--- src/rtl/rom_word_fetcher_pkg.sv ---
// Shared types and widths for the ROM word fetcher.
package fetch_pkg;

  localparam int BYTE_W = 8;
  localparam int WORD_W = 32;
  localparam int ADDR_W = 32;

  typedef enum logic {
    FETCH,
    DONE
  } state_t;

  typedef struct packed {
    logic [WORD_W-1:0] data;
    logic [ADDR_W-1:0] addr;
  } fetch_word_t;

endpackage

--- src/rtl/rom_word_fetcher_if.sv ---
// Word delivery handshake between the fetcher (master) and decode (slave).
interface rom_word_fetcher_if;
  import fetch_pkg::*;

  logic [WORD_W-1:0] word_data;
  logic [ADDR_W-1:0] word_addr;
  logic              word_valid;
  logic              word_ready;

  modport master (output word_data, word_addr, word_valid, input word_ready);
  modport slave  (input word_data, word_addr, word_valid, output word_ready);
endinterface

--- src/rtl/rom_word_fetcher_fifo.sv ---
// Two-entry synchronous FIFO of fetched words; flush overrides push and pop.
module fetch_fifo
  import fetch_pkg::*;
#(
  parameter int DEPTH = 2
) (
  input  logic        clk,
  input  logic        rst_n,
  input  logic        push,
  input  logic        pop,
  input  logic        flush,
  input  fetch_word_t din,
  output fetch_word_t dout,
  output logic        full,
  output logic        empty
);

  fetch_word_t mem_q [DEPTH];
  fetch_word_t mem_d [DEPTH];
  logic        rd_ptr_q, rd_ptr_d;
  logic        wr_ptr_q, wr_ptr_d;
  logic [1:0]  count_q, count_d;
  logic        do_push, do_pop;

  assign empty   = (count_q == 2'd0);
  assign full    = (count_q == 2'(DEPTH));
  assign dout    = mem_q[rd_ptr_q];
  assign do_pop  = pop && !empty;
  // A push into a full FIFO is legal when the head leaves in the same cycle.
  assign do_push = push && (!full || do_pop);

  always_comb begin
    mem_d    = mem_q;
    rd_ptr_d = rd_ptr_q;
    wr_ptr_d = wr_ptr_q;
    count_d  = count_q;
    if (flush) begin
      rd_ptr_d = 1'b0;
      wr_ptr_d = 1'b0;
      count_d  = 2'd0;
    end else begin
      if (do_push) begin
        mem_d[wr_ptr_q] = din;
        wr_ptr_d        = !wr_ptr_q;
      end
      if (do_pop) rd_ptr_d = !rd_ptr_q;
      count_d = count_q + 2'(do_push) - 2'(do_pop);
    end
  end

  always_ff @(posedge clk or negedge rst_n) begin
    if (!rst_n) begin
      for (int i = 0; i < DEPTH; i++) mem_q[i] <= '0;
      rd_ptr_q <= 1'b0;
      wr_ptr_q <= 1'b0;
      count_q  <= 2'd0;
    end else begin
      mem_q    <= mem_d;
      rd_ptr_q <= rd_ptr_d;
      wr_ptr_q <= wr_ptr_d;
      count_q  <= count_d;
    end
  end

endmodule

--- src/rtl/rom_word_fetcher.sv ---
// Byte-wide ROM reader assembling little-endian 32-bit words into a 2-deep FIFO.
// Optional macro FETCH_STALL_CNT_EN adds the stall_cycles counter output.
module rom_word_fetcher
  import fetch_pkg::*;
#(
  parameter int ROM_SIZE   = 112,
  parameter int FIFO_DEPTH = 2
) (
  input  logic                clk,
  input  logic                rst_n,
  input  logic                en,
  output logic [ADDR_W-1:0]   rom_address,
  input  logic [BYTE_W-1:0]   rom_byte,
  input  logic                redirect_valid,
  input  logic [ADDR_W-1:0]   redirect_addr,
  output logic                done,
  rom_word_fetcher_if.master  word_if
`ifdef FETCH_STALL_CNT_EN
  ,
  output logic [31:0]         stall_cycles
`endif
);

  if (ROM_SIZE <= 0 || (ROM_SIZE % 4) != 0) begin : g_bad_rom_size
    $fatal(1, "rom_word_fetcher: ROM_SIZE must be a non-zero multiple of 4");
  end
  if (FIFO_DEPTH != 2) begin : g_bad_fifo_depth
    $fatal(1, "rom_word_fetcher: only FIFO_DEPTH=2 is supported");
  end

  localparam logic [ADDR_W-1:0] END_ADDR = ADDR_W'(ROM_SIZE);

  state_t            state_q, state_d;
  logic [ADDR_W-1:0] ptr_q, ptr_d;
  logic [1:0]        idx_q, idx_d;
  logic [23:0]       asm_q, asm_d;

  logic        fifo_full, fifo_empty;
  logic        at_end, pop, blocked, step, push;
  fetch_word_t push_word, head_word;
  logic        unused_redir_lsbs;

  assign unused_redir_lsbs = ^redirect_addr[1:0];

  assign at_end  = (ptr_q >= END_ADDR);
  assign pop     = !fifo_empty && word_if.word_ready;
  assign blocked = (idx_q == 2'd3) && fifo_full && !pop;
  assign step    = (state_q == FETCH) && en && !at_end && !blocked;
  assign push    = step && (idx_q == 2'd3);

  // Lane 3 comes straight from the ROM on the completing step.
  assign push_word.data = {rom_byte, asm_q};
  assign push_word.addr = ptr_q - 32'd3;

  always_comb begin
    state_d = state_q;
    ptr_d   = ptr_q;
    idx_d   = idx_q;
    asm_d   = asm_q;
    if (redirect_valid) begin
      ptr_d   = {redirect_addr[ADDR_W-1:2], 2'b00};
      idx_d   = 2'd0;
      asm_d   = '0;
      state_d = FETCH;
    end else begin
      if (step) begin
        ptr_d = ptr_q + 32'd1;
        idx_d = idx_q + 2'd1;
        if (idx_q != 2'd3) asm_d[{idx_q, 3'b000} +: 8] = rom_byte;
      end
      if (ptr_d >= END_ADDR) state_d = DONE;
    end
  end

  always_ff @(posedge clk or negedge rst_n) begin
    if (!rst_n) begin
      state_q <= FETCH;
      ptr_q   <= '0;
      idx_q   <= 2'd0;
      asm_q   <= '0;
    end else begin
      state_q <= state_d;
      ptr_q   <= ptr_d;
      idx_q   <= idx_d;
      asm_q   <= asm_d;
    end
  end

  fetch_fifo #(.DEPTH(FIFO_DEPTH)) u_fifo (
    .clk   (clk),
    .rst_n (rst_n),
    .push  (push && !redirect_valid),
    .pop   (pop),
    .flush (redirect_valid),
    .din   (push_word),
    .dout  (head_word),
    .full  (fifo_full),
    .empty (fifo_empty)
  );

  // A redirect past the end parks the address at ROM_SIZE until DONE is entered.
  assign rom_address        = at_end ? END_ADDR : ptr_q;
  assign done               = (state_q == DONE);
  assign word_if.word_data  = head_word.data;
  assign word_if.word_addr  = head_word.addr;
  assign word_if.word_valid = !fifo_empty;

`ifdef FETCH_STALL_CNT_EN
  logic [31:0] stall_q, stall_d;

  always_comb begin
    stall_d = stall_q;
    if (redirect_valid) stall_d = '0;
    else if ((state_q == FETCH) && en && blocked && (stall_q != 32'hFFFF_FFFF))
      stall_d = stall_q + 32'd1;
  end

  always_ff @(posedge clk or negedge rst_n) begin
    if (!rst_n) stall_q <= '0;
    else        stall_q <= stall_d;
  end

  assign stall_cycles = stall_q;
`endif

endmodule

--- src/flat_wrapper.sv ---
// flat-port wrapper written by rule: the top's interface ports become plain ports
module rom_word_fetcher_flat import fetch_pkg::*;
#(
  parameter int ROM_SIZE   = 112,
  parameter int FIFO_DEPTH = 2
)
  (clk, rst_n, en, rom_address, rom_byte, redirect_valid, redirect_addr, done, word_if_word_data, word_if_word_addr, word_if_word_valid, word_if_word_ready);
  rom_word_fetcher_if word_if_i ();
  input  logic clk;
  input  logic rst_n;
  input  logic en;
  output logic [ADDR_W-1:0] rom_address;
  input  logic [BYTE_W-1:0] rom_byte;
  input  logic redirect_valid;
  input  logic [ADDR_W-1:0] redirect_addr;
  output logic done;
  output wire logic [$bits(word_if_i.word_data)-1:0] word_if_word_data;
  output wire logic [$bits(word_if_i.word_addr)-1:0] word_if_word_addr;
  output wire logic [$bits(word_if_i.word_valid)-1:0] word_if_word_valid;
  input wire logic [$bits(word_if_i.word_ready)-1:0] word_if_word_ready;
  assign word_if_word_data = word_if_i.word_data;
  assign word_if_word_addr = word_if_i.word_addr;
  assign word_if_word_valid = word_if_i.word_valid;
  assign word_if_i.word_ready = word_if_word_ready;
  rom_word_fetcher #(.ROM_SIZE(ROM_SIZE), .FIFO_DEPTH(FIFO_DEPTH)) u_core (.clk(clk), .rst_n(rst_n), .en(en), .rom_address(rom_address), .rom_byte(rom_byte), .redirect_valid(redirect_valid), .redirect_addr(redirect_addr), .done(done), .word_if(word_if_i));
endmodule
--- config.mk ---
export PLATFORM = asap7
export DESIGN_NAME = rom_word_fetcher_flat
export DESIGN_NICKNAME = d
export VERILOG_FILES = /design/src/rtl/rom_word_fetcher_pkg.sv /design/src/rtl/rom_word_fetcher_if.sv /design/src/rtl/rom_word_fetcher_fifo.sv /design/src/rtl/rom_word_fetcher.sv /design/src/flat_wrapper.sv
export SDC_FILE = /design/constraint.sdc
export NUM_CORES = 1
export LEC_CHECK = 0
export CAP_MARGIN = 20
export CORE_ASPECT_RATIO = 2
export CORE_UTILIZATION = 23
export CORNER = BC
export DETAILED_ROUTE_END_ITERATION = 10
export DONT_BUFFER_PORTS = 1
export PLACE_DENSITY = 0.49
export SLEW_MARGIN = 5
export SYNTH_ARGS = -nofsm -noshare
export SYNTH_HDL_FRONTEND = slang
export SYNTH_SLANG_ARGS = --single-unit
export TNS_END_PERCENT = 30
--- constraint.sdc ---
# times in ps, capacitances in fF
create_clock -name clk -period 209 [get_ports clk]
set_input_delay 41.8 -clock clk [delete_from_list [all_inputs] [get_ports clk]]
set_output_delay 41.8 -clock clk [all_outputs]
set_load 3 [all_outputs]
==> flow_summary_export.csv, run 1 <==
group,metric,value,unit
placement,port_buffers,0,
worst_setup_path,cp-start-kind,"flip-flop",
floorplan,coreArea,616,um^2
worst_setup_path,slowest_stage,"DFFASRHQNx1",
floorplan,core.rowCount,130,
run,cap_violations,0,
route,wl_m3,1.58,mm
route,vias,9870,
final_layout,final_core_utilization,30.4,%
hold_path,hp-class,"input pin to flip-flop",
final_layout,final_area,187,um^2
worst_setup_path,crit_type,"flip-flop to output pin",
final_layout,nets,1395,
logic_synthesis,synth-seq-cells,191,
floorplan,start_util,23.2,%
final_layout,num-fill-cells,2874,
sta,tightest_slew,204,ps
route,ant_nets,0,
final_layout,diodes,0,
logic_synthesis,synthArstFlopShare,100,%
final_layout,seq_area,72.4,um^2
logic_synthesis,synth_cell_type_count,33,
worst_setup_path,arrival,221,ps
logic_synthesis,synth_area_leaders,"DFFASRHQNx1 (51%), OA21x2 (9.4%), NAND2x1 (6.0%)",
logic_synthesis,syn_area,143,um^2
grt,grt_pass1_wl,5.23,mm
grt,overflow,0,
floorplan,die_x,19.6,um
route,dr_wl_m4,363,um
logic_synthesis,ys.flop_type,"DFFASRHQNx1",
route,routedWlPerCell,2.14,um
sta,report.final.slew_viol_count,0,
logic_synthesis,synth_area_leader_cell,"DFFASRHQNx1",
sta,setup_viol,231,
route,drc_errors,0,
pwr,peakVddDrop,8.86,mV
route,first_pass_iters,4,
sta,fin_worst_skew,6.85,ps
clock_network,clock_latency,63,ps
worst_setup_path,crit_path_end_kind,"output pin",
sta,min_period,263,ps
floorplan,die_h,37.2,um
sta,max_freq,3810,MHz
worst_setup_path,path_cells,"BUFx3 -> AND4x1 -> AND4x2 -> BUFx6f -> AND2x4 -> NAND2x2",
sta,setup_ws,-53.6,ps
sta,rsz0062_at_grt,"true",
clock_network,cts_root_buffer,"BUFx8",
clock_network,clock_path_buffers,2,
final_layout,areaGrowthSynthToFinish,31.3,%
logic_synthesis,synth_cells,989,
logic_synthesis,yosys_warnings,1,
run_status,status,"finished with violations",
route,drt_iter0_drc,173,
clock_network,cts_tree,"done",
logic_synthesis,ys_seq_area_share,50.7,%
pwr,p_per_area,14400,nW/um^2
placement,placed_cell_area,163,um^2
floorplan,ios,143,
route,routed_wl,3.47,mm
sta,fin_hold_ws,1.89,ps
run_status,violations,"setup timing",
clock_network,cts-htree-levels,4,
worst_setup_path,cp.required,167,ps
logic_synthesis,synth_common_cells,"DFFASRHQNx1 (191), OA21x2 (131), INVx1 (126)",
sta,period_share,126,%
clock_network,path_clk_slew,16,ps
sta,setup_tns,-5181,ps
route,wl_m2,1.48,mm
worst_setup_path,crit_fanout,5,
sta,hold_viol,0,
worst_setup_path,max_stage_delay,47,ps
grt,grt_max_degree,192,
floorplan,dieArea,730,um^2
clock_network,cts_buffers,17,
logic_synthesis,synth_most_common_cell,"DFFASRHQNx1",
logic_synthesis,syn_area_per_cell,0.144,um^2
clock_network,cts_sinks,191,
grt,first_global_vias,8930,
grt,track_usage,5.80,%
placement,dp.final_hpwl,2.17,mm
final_layout,drive_above_1_share,41.0,%
placement,gp_congestion,0.525,
sta,relSlewSlack,36.3,%
logic_synthesis,yosys.area.top_type_share,50.7,%
final_layout,multi_input_area,61.4,um^2
route,viasPerCell,6.09,
pwr,cellLeakagePower,119,nW
-- cell usage in the layout (no fill, tap or decap), types with 5 or more instances in the layout --
cell type,Yosys,routed
OA211x2,5,5
AND3x1,49,45
AOI21x1,47,47
NAND2x1,98,47
OR2x2,25,25
BUFx16f,0,18
INVx1,126,126
TIELOx1,1,25
BUFx12f,0,16
DFFASRHQNx1,191,191
BUFx8,0,8
INVx5,0,5
BUFx6f,5,41
AND4x2,6,11
AND2x2,39,38
TIEHIx1,1,191
AND4x1,19,14
AO21x2,25,25
NOR2x1,49,48
AO21x1,49,49
OA21x2,131,131
BUFx4f,2,5
XNOR2x2,11,11
BUFx2,68,82
BUFx3,11,67
OR3x1,5,5
AND5x1,9,7
NAND2x2,1,52
-- kinds of logic (layout without fill, tap and decap cells) --
kind of cell | after synthesis | after routing | synth area share (%)
xor gates and xnor gates | 13 | 13 | 1.46
and+or+nand+nor | 308 | 308 | 19.9
buffers and inverters | 212 | 371 | 8.68
AOI/OAI and AO/OA | 263 | 263 | 19.2
other | 2 | 216 | 0.0613
DFF | 191 | 191 | 50.7
-- report_power, final --
part           switching, W  internal [W]  total, W
Combinational      0.000154      0.000110  0.000264
Sequential        0.0000163      0.000939  0.000955
Clock              0.000597      0.000888   0.00149
-- sequential cells by signal (all words and copies together) (netlist names) --
register / cells
u_core.u_fifo.mem_q: 128
u_core.ptr_q: 32
u_core.asm_q: 24
u_core.idx_q: 2
u_core.u_fifo.count_q: 2
u_core.done: 1
u_core.u_fifo.rd_ptr_q: 1
u_core.u_fifo.wr_ptr_q: 1
-- worst paths after layout --
kind | slack, ps | to | depth (start not counted) | startpoint
max reg2reg | -43 | u_core.u_fifo.mem_q[92] | 9 | u_core.ptr_q[20]
min | 2 | u_core.ptr_q[8] | 3 | redirect_addr[8]
max in group asynchronous | 101 | u_core.ptr_q[12] | 4 | rst_n
min in group asynchronous | 11 | u_core.u_fifo.mem_q[50] | 3 | rst_n
max | -54 | rom_address[6] | 6 | u_core.ptr_q[20]
min reg2reg | 39 | u_core.u_fifo.mem_q[7] | 1 | u_core.u_fifo.mem_q[7]
-- per-layer routing --
layer | track usage, % | part of all wire [%] | vias up
M7 | 0 | 0 | -
M4 | 2.65 | 10 | 56
M1 | - | - | 3690
M5 | 1.11 | 1.5 | 0
M6 | 0 | 0 | 0
M2 | 14.3 | 43 | 5680
M3 | 10.6 | 45 | 444
-- layout make-up --
type	count	share of cell area, %
flip-flops and latches	191	38.6
multi-input cells	584	32.8
repair buffers	214	12.5
tie cells	216	5.04
well taps	260	4.05
clock buffers	23	3.39
inverters	126	2.94
clock inverters	8	0.669
-- through the flow --
step | worst slack [ps] | total power, W | cells
floorplan | -18.4 | 0.00112 | 1203
global placement | -15.6 | 0.00115 | 1474
detailed placement | -17.9 | 0.00115 | 1474
CTS | -56.6 | 0.00272 | 1613
global route | -60.8 | 0.00278 | 1622
finish | -53.6 | 0.00270 | 1622
-- critical path: cells and delay by family (launching register included) --
kind,cells,cell delay (ps)
flip-flops,1,47
AND/OR/NAND/NOR,4,77
buffers and inverters,2,31
-- what timing repair did --
action,CTS,global route
pin swaps,72,33
endpoints found under the hold margin,264,38
setup buffers,10,4
setup endpoints to repair,230,232
gates cloned,18,2
hold buffers,80,3
Power figures use the tool's default switching activity.
==> run 2: changes to the inputs <==
- HOLD_SLACK_MARGIN: default -> 2.0
- SETUP_SLACK_MARGIN: default -> 10.0
==> run 2 against run 1 <==
  * The flow still finishes with violations (setup timing)
  * Highest routed layer unchanged
  * Sequential share of layout area is 0.87 points lower
  * Global-route usage down 0.16 points
  * Critical path type unchanged
  * Critical endpoint unchanged
  * Worst hold slack gained 2.2 ps
==> flow_summary_export.csv, run 2 (synthesis gave the netlist of run 1 again) <==
group,metric,value,unit
clock_network,cts_tree,"done",
grt,grt_pass1_wl,5.14,mm
worst_setup_path,crit_type,"flip-flop to output pin",
floorplan,dieArea,730,um^2
floorplan,ios,143,
route,drt_iter0_drc,101,
pwr,cellLeakagePower,125,nW
sta,rsz0062_at_grt,"true",
sta,tightest_slew,145,ps
clock_network,cts-htree-levels,4,
route,vias,9961,
run,cap_violations,0,
grt,overflow,0,
sta,hold_viol,0,
floorplan,start_util,23.2,%
sta,fin_worst_skew,6.14,ps
worst_setup_path,arrival,217,ps
clock_network,cts_root_buffer,"BUFx8",
sta,relSlewSlack,54.6,%
final_layout,drive_above_1_share,42.5,%
route,routed_wl,3.44,mm
clock_network,cts_buffers,17,
final_layout,multi_input_area,61.8,um^2
worst_setup_path,cp-start-kind,"flip-flop",
clock_network,cts_sinks,191,
placement,gp_congestion,0.522,
sta,setup_viol,233,
worst_setup_path,reg2reg_to,"u_core.asm_q[8]",
final_layout,areaGrowthSynthToFinish,34.3,%
sta,setup_tns,-6119,ps
clock_network,clock_latency,62,ps
floorplan,core.rowCount,130,
pwr,peakVddDrop,8.17,mV
worst_setup_path,r2r-start,"u_core.ptr_q[28]",
grt,track_usage,5.64,%
route,first_pass_iters,4,
hold_path,hp-class,"input pin to async pin",
sta,max_freq,3870,MHz
route,drc_errors,0,
floorplan,die_x,19.6,um
placement,dp.final_hpwl,2.14,mm
sta,min_period,259,ps
sta,report.final.slew_viol_count,0,
pwr,power,0.00269,W
floorplan,coreArea,616,um^2
clock_network,clock_path_buffers,2,
sta,period_share,124,%
worst_setup_path,ff2ff_path_depth,8,
final_layout,nets,1426,
route,viasPerCell,6.02,
run_status,status,"finished with violations",
run_status,violations,"setup timing",
grt,grt_max_degree,192,
final_layout,layout_common_cells,"DFFASRHQNx1 (191), TIEHIx1 (191), OA21x2 (131)",
clock_network,path_clk_slew,12,ps
worst_setup_path,crit_fanout,5,
final_layout,top_regs,"u_core.u_fifo.mem_q (128), u_core.ptr_q (32), u_core.asm_q (24)",
route,routedWlPerCell,2.08,um
final_layout,num-fill-cells,2907,
worst_setup_path,ff2ff_setup_slack,-34,ps
worst_setup_path,cp.required,167,ps
placement,port_buffers,0,
final_layout,seq_area,72.4,um^2
pwr,p_per_area,14000,nW/um^2
final_layout,largest_reg_flops,128,
grt,first_global_vias,8985,
final_layout,diodes,0,
worst_setup_path,crit_path_end_kind,"output pin",
floorplan,die_h,37.2,um
sta,setup_ws,-49.5,ps
final_layout,largest_register,"u_core.u_fifo.mem_q",
route,ant_nets,0,
run 2: cell count changes in the layout (fill, tap and decap cells not counted), sizes merged:
cell,previous run,this run
BUF,237,265
CKINVDC,2,4
INV,132,133
NAND2,99,100
run 2: cell type report:
class                           count  share of cell area, %
Multi-Input combinational cell    585                   32.3
Clock buffer                       21                   3.06
Tie cell                          216                   4.93
Inverter                          126                   2.88
Clock inverter                     11                   1.02
Timing Repair Buffer              244                   14.1
Sequential cell                   191                   37.8
Tap cell                          260                   3.96
run 2: worst max-delay path, cell delays in order, from the launching register on:
cell         delay (ps)
DFFASRHQNx1          44
AND5x2               36
AND4x2               31
BUFx6f               15
AND2x4               18
NAND2x2               9
run 2: per-stage QoR:
step	std cells	area (um^2)	hold WS, ps	worst slack [ps]	util [%]
final	1654	192	4.13	-49.5	31.1
after CTS	1638	187	2.10	-53.6	30.3
after detailed placement	1477	164	32.8	-19.3	26.5
after global placement	1477	164	33.1	-18.5	26.5
after floorplan	1203	153	24.9	-18.4	-
after global routing	1654	192	2.17	-57.9	31.1
run 2: metal layers:
| layer | vias to the layer above | part of all wire, % | wire (um) | global-route usage, % |
|---|---|---|---|---|
| M7 | - | 0 | 0 | 0 |
| M2 | 5733 | 45 | 1530 | 14.3 |
| M6 | 0 | 0 | 0 | 0 |
| M4 | 51 | 9.3 | 321 | 2.25 |
| M1 | 3754 | - | - | - |
| M5 | 0 | 1.4 | 48 | 1.11 |
| M3 | 423 | 45 | 1530 | 10.2 |
run 2: timing repair:
action | in CTS | in global routing
pin swaps | 63 | 50
setup buffers | 16 | 10
endpoints found under the hold margin | 264 | 10
cloned | 14 | 8
endpoints found under the setup margin | 236 | 236
hold buffers | 99 | 1
run 2: worst max-delay path by stage:
stage	from	end	slack [ps]	depth (start not counted)
floorplan	u_core.ptr_q[11]	u_core.u_fifo.mem_q[78]	-18	6
global placement	u_core.ptr_q[28]	u_core.u_fifo.mem_q[45]	-19	6
detailed placement	u_core.ptr_q[18]	u_core.u_fifo.mem_q[120]	-19	6
CTS	u_core.ptr_q[11]	rom_address[6]	-54	5
global route	u_core.ptr_q[11]	rom_address[4]	-58	5
finish	u_core.ptr_q[11]	rom_address[6]	-50	5
run 2: where the power goes:
group / leakage (nW) / switching [W] / total, W / internal (W)
Sequential: 21.1 / 0.0000162 / 0.000954 / 0.000938
Combinational: 96.9 / 0.000155 / 0.000271 / 0.000116
Clock: 6.74 / 0.000627 / 0.00146 / 0.000836
Total: 125 / 0.000798 / 0.00269 / 0.00189
==> run 3: changes to the inputs <==
- ABC_CLOCK_PERIOD_IN_PS: default -> 209
- CORE_UTILIZATION: 23 -> 55
- PLACE_DENSITY: 0.49 -> 0.85
==> run 3 against run 2 <==
  * Flip-flop and latch count stayed put
  * Worst setup slack better by 6.2 ps
  * Critical path depth stayed put
  * Via count is 3.1% higher
  * Design area is 3.3% lower
  * Critical path type unchanged
  * Register-to-register slack better by 2 ps
  * Maximum frequency is 2.4% higher
  * Power is 2.9% higher
  * The run still ends with setup timing unresolved
  * Combinational power hardly changed
  * Global-route usage is 6.0 points higher
  * Clock power is 5% higher
==> flow_summary_export.csv, run 3 (synthesis gave the netlist of run 1 again) <==
group,metric,value,unit
final_layout,nets,1396,
pwr,clockPowerShare,55.6,%
worst_setup_path,ff2ff_path_depth,9,
sta,setup_viol,234,
final_layout,num-fill-cells,1144,
clock_network,clock_latency,62,ps
grt,overflow,0,
grt,use_m3,25.5,%
grt,track_usage,11.7,%
sta,fin_worst_skew,7.36,ps
worst_setup_path,max_stage_delay,46,ps
worst_setup_path,cp-startpoint,"u_core.ptr_q[10]",
pwr,p_per_area,14900,nW/um^2
worst_setup_path,r2r-start,"u_core.ptr_q[10]",
grt,grt_pass1_wl,4.92,mm
worst_setup_path,crit_type,"flip-flop to output pin",
route,wl_m3,1.71,mm
grt,grtUsagem2,24.5,%
route,routed_wl,3.18,mm
final_layout,drive_above_1_share,41.6,%
clock_network,path_clk_slew,12,ps
floorplan,die_x,13.4,um
route,drc_errors,0,
sta,period_share,121,%
floorplan,start_util,55.5,%
sta,max_freq,3960,MHz
route,ant_nets,0,
clock_network,cts_root_buffer,"BUFx8",
worst_setup_path,arrival,211,ps
clock_network,cts_sinks,191,
worst_setup_path,cp.required,167,ps
final_layout,layout_common_cells,"DFFASRHQNx1 (191), TIEHIx1 (191), OA21x2 (131)",
pwr,cellLeakagePower,119,nW
worst_setup_path,reg2reg_to,"u_core.asm_q[2]",
placement,placed_cell_area,161,um^2
sta,tightest_slew,214,ps
worst_setup_path,cpLargestDelayFamily,"simple AND/OR/NAND/NOR gates",
sta,relSlewSlack,33.1,%
final_layout,largest_register,"u_core.u_fifo.mem_q",
floorplan,die_h,24.8,um
sta,min_period,252,ps
worst_setup_path,crit_cells,5,
final_layout,top_regs,"u_core.u_fifo.mem_q (128), u_core.ptr_q (32), u_core.asm_q (24)",
final_layout,largest_reg_flops,128,
placement,gp_congestion,0.537,
grt,gr-usage-m4,3.84,%
route,drt_iter0_drc,249,
route,viasPerCell,6.71,
pwr,p_int,0.00201,W
placement,post-place-ws,-17.9,ps
floorplan,ios,143,
sta,rsz0062_at_grt,"true",
worst_setup_path,path_cells,"AND5x2 -> AND4x2 -> BUFx6f -> AND2x4 -> NAND2x2",
placement,port_buffers,0,
final_layout,final_area,185,um^2
clock_network,cts-htree-levels,4,
worst_setup_path,cp-start-kind,"flip-flop",
pwr,seq_power_share,34.5,%
floorplan,dieArea,332,um^2
floorplan,core.rowCount,84,
sta,hold_viol,0,
pwr,p_comb_share,9.9,%
placement,dp.final_hpwl,1.96,mm
clock_network,cts_tree,"done",
sta,report.final.slew_viol_count,0,
worst_setup_path,crit_path_end_kind,"output pin",
run,cap_violations,0,
route,wl_m2,975,um
worst_setup_path,cp-endpoint,"rom_address[6]",
run_status,status,"finished with violations",
hold_path,hp-class,"input pin to flip-flop",
pwr,p_sw,0.000760,W
sta,setup_tns,-5996,ps
worst_setup_path,ff2ff_setup_slack,-32,ps
route,routedWlPerCell,2.08,um
route,dr_wl_m4,409,um
grt,gr-max-usage-layer,"M3",
worst_setup_path,path_buf_inv,1,
grt,first_global_vias,9564,
pwr,switching_share,27.5,%
clock_network,clock_path_buffers,2,
route,first_pass_iters,3,
final_layout,areaGrowthSynthToFinish,29.9,%
route,vias,10273,
pwr,peakVddDrop,6.24,mV
worst_setup_path,slowest_stage,"DFFASRHQNx1",
worst_setup_path,crit_fanout,5,
clock_network,cts_buffers,17,
run_status,violations,"setup timing",
final_layout,diodes,0,
sta,setup_ws,-43.4,ps
grt,grt_max_degree,192,
floorplan,coreArea,257,um^2
==> run 3: changes by cell type in the layout (fill, tap and decap cells not counted), moves of 3 or more <==
cell          change
CKINVDCx5p33      -4
BUFx12            +3
BUFx12f           -8
BUFx2            -22
==> run 3: power groups by stage <==
stage	Clock (W)	Combinational, W	Sequential (W)
2_1_floorplan	0	0.000145	0.000979
3_3_place_gp	0	0.000170	0.000974
3_5_place_dp	0	0.000172	0.000975
4_1_cts	0.00155	0.000257	0.000956
5_1_grt	0.00159	0.000284	0.000955
6_report	0.00154	0.000273	0.000955
==> run 3: worst min path at each step <==
stage                           start                       to  slack [ps]  depth (start not counted)
after floorplan                 rst_n          u_core.asm_q[0]          25                          0
after global placement          rst_n         u_core.asm_q[10]          33                          0
after detailed placement        rst_n  u_core.u_fifo.mem_q[41]          33                          0
after CTS                 rom_byte[2]  u_core.u_fifo.mem_q[58]           2                          2
after global routing      rom_byte[6]  u_core.u_fifo.mem_q[62]           3                          2
final                     rom_byte[6]  u_core.u_fifo.mem_q[62]           5                          2
==> run 3: repair_timing <==
action / CTS / global route
hold buffers: 74 / 5
setup buffers: 13 / 5
endpoints found under the setup margin: 235 / 235
cloned: 15 / 4
hold endpoints to repair: 265 / 32
pin swaps: 61 / 41
==> run 3: cell type report <==
cell class	count	area, um^2	area share (%)
Clock buffer	25	6.84	3.69
Clock inverter	7	0.933	0.503
Inverter	126	5.51	2.97
Multi-Input combinational cell	584	62.1	33.5
Sequential cell	191	72.4	39.1
Tap cell	168	4.90	2.64
Tie cell	216	9.45	5.10
Timing Repair Buffer	215	23.2	12.5
==> run 3: metal layers <==
metal,part of all wire (%),vias to the layer above
M1,-,3693
M2,31,5707
M3,54,790
M4,13,83
M5,2.7,0
M6,0,0
M7,0,-
==> run 3: through the flow <==
step	hold WS [ps]	std cells	utilization, %	total power, W
5_1_grt	3.34	1532	72.1	0.00283
2_1_floorplan	24.9	1203	-	0.00112
3_3_place_gp	32.8	1384	62.6	0.00114
3_5_place_dp	32.8	1384	62.6	0.00115
6_report	4.63	1532	72.1	0.00277
4_1_cts	2.33	1518	70.7	0.00276
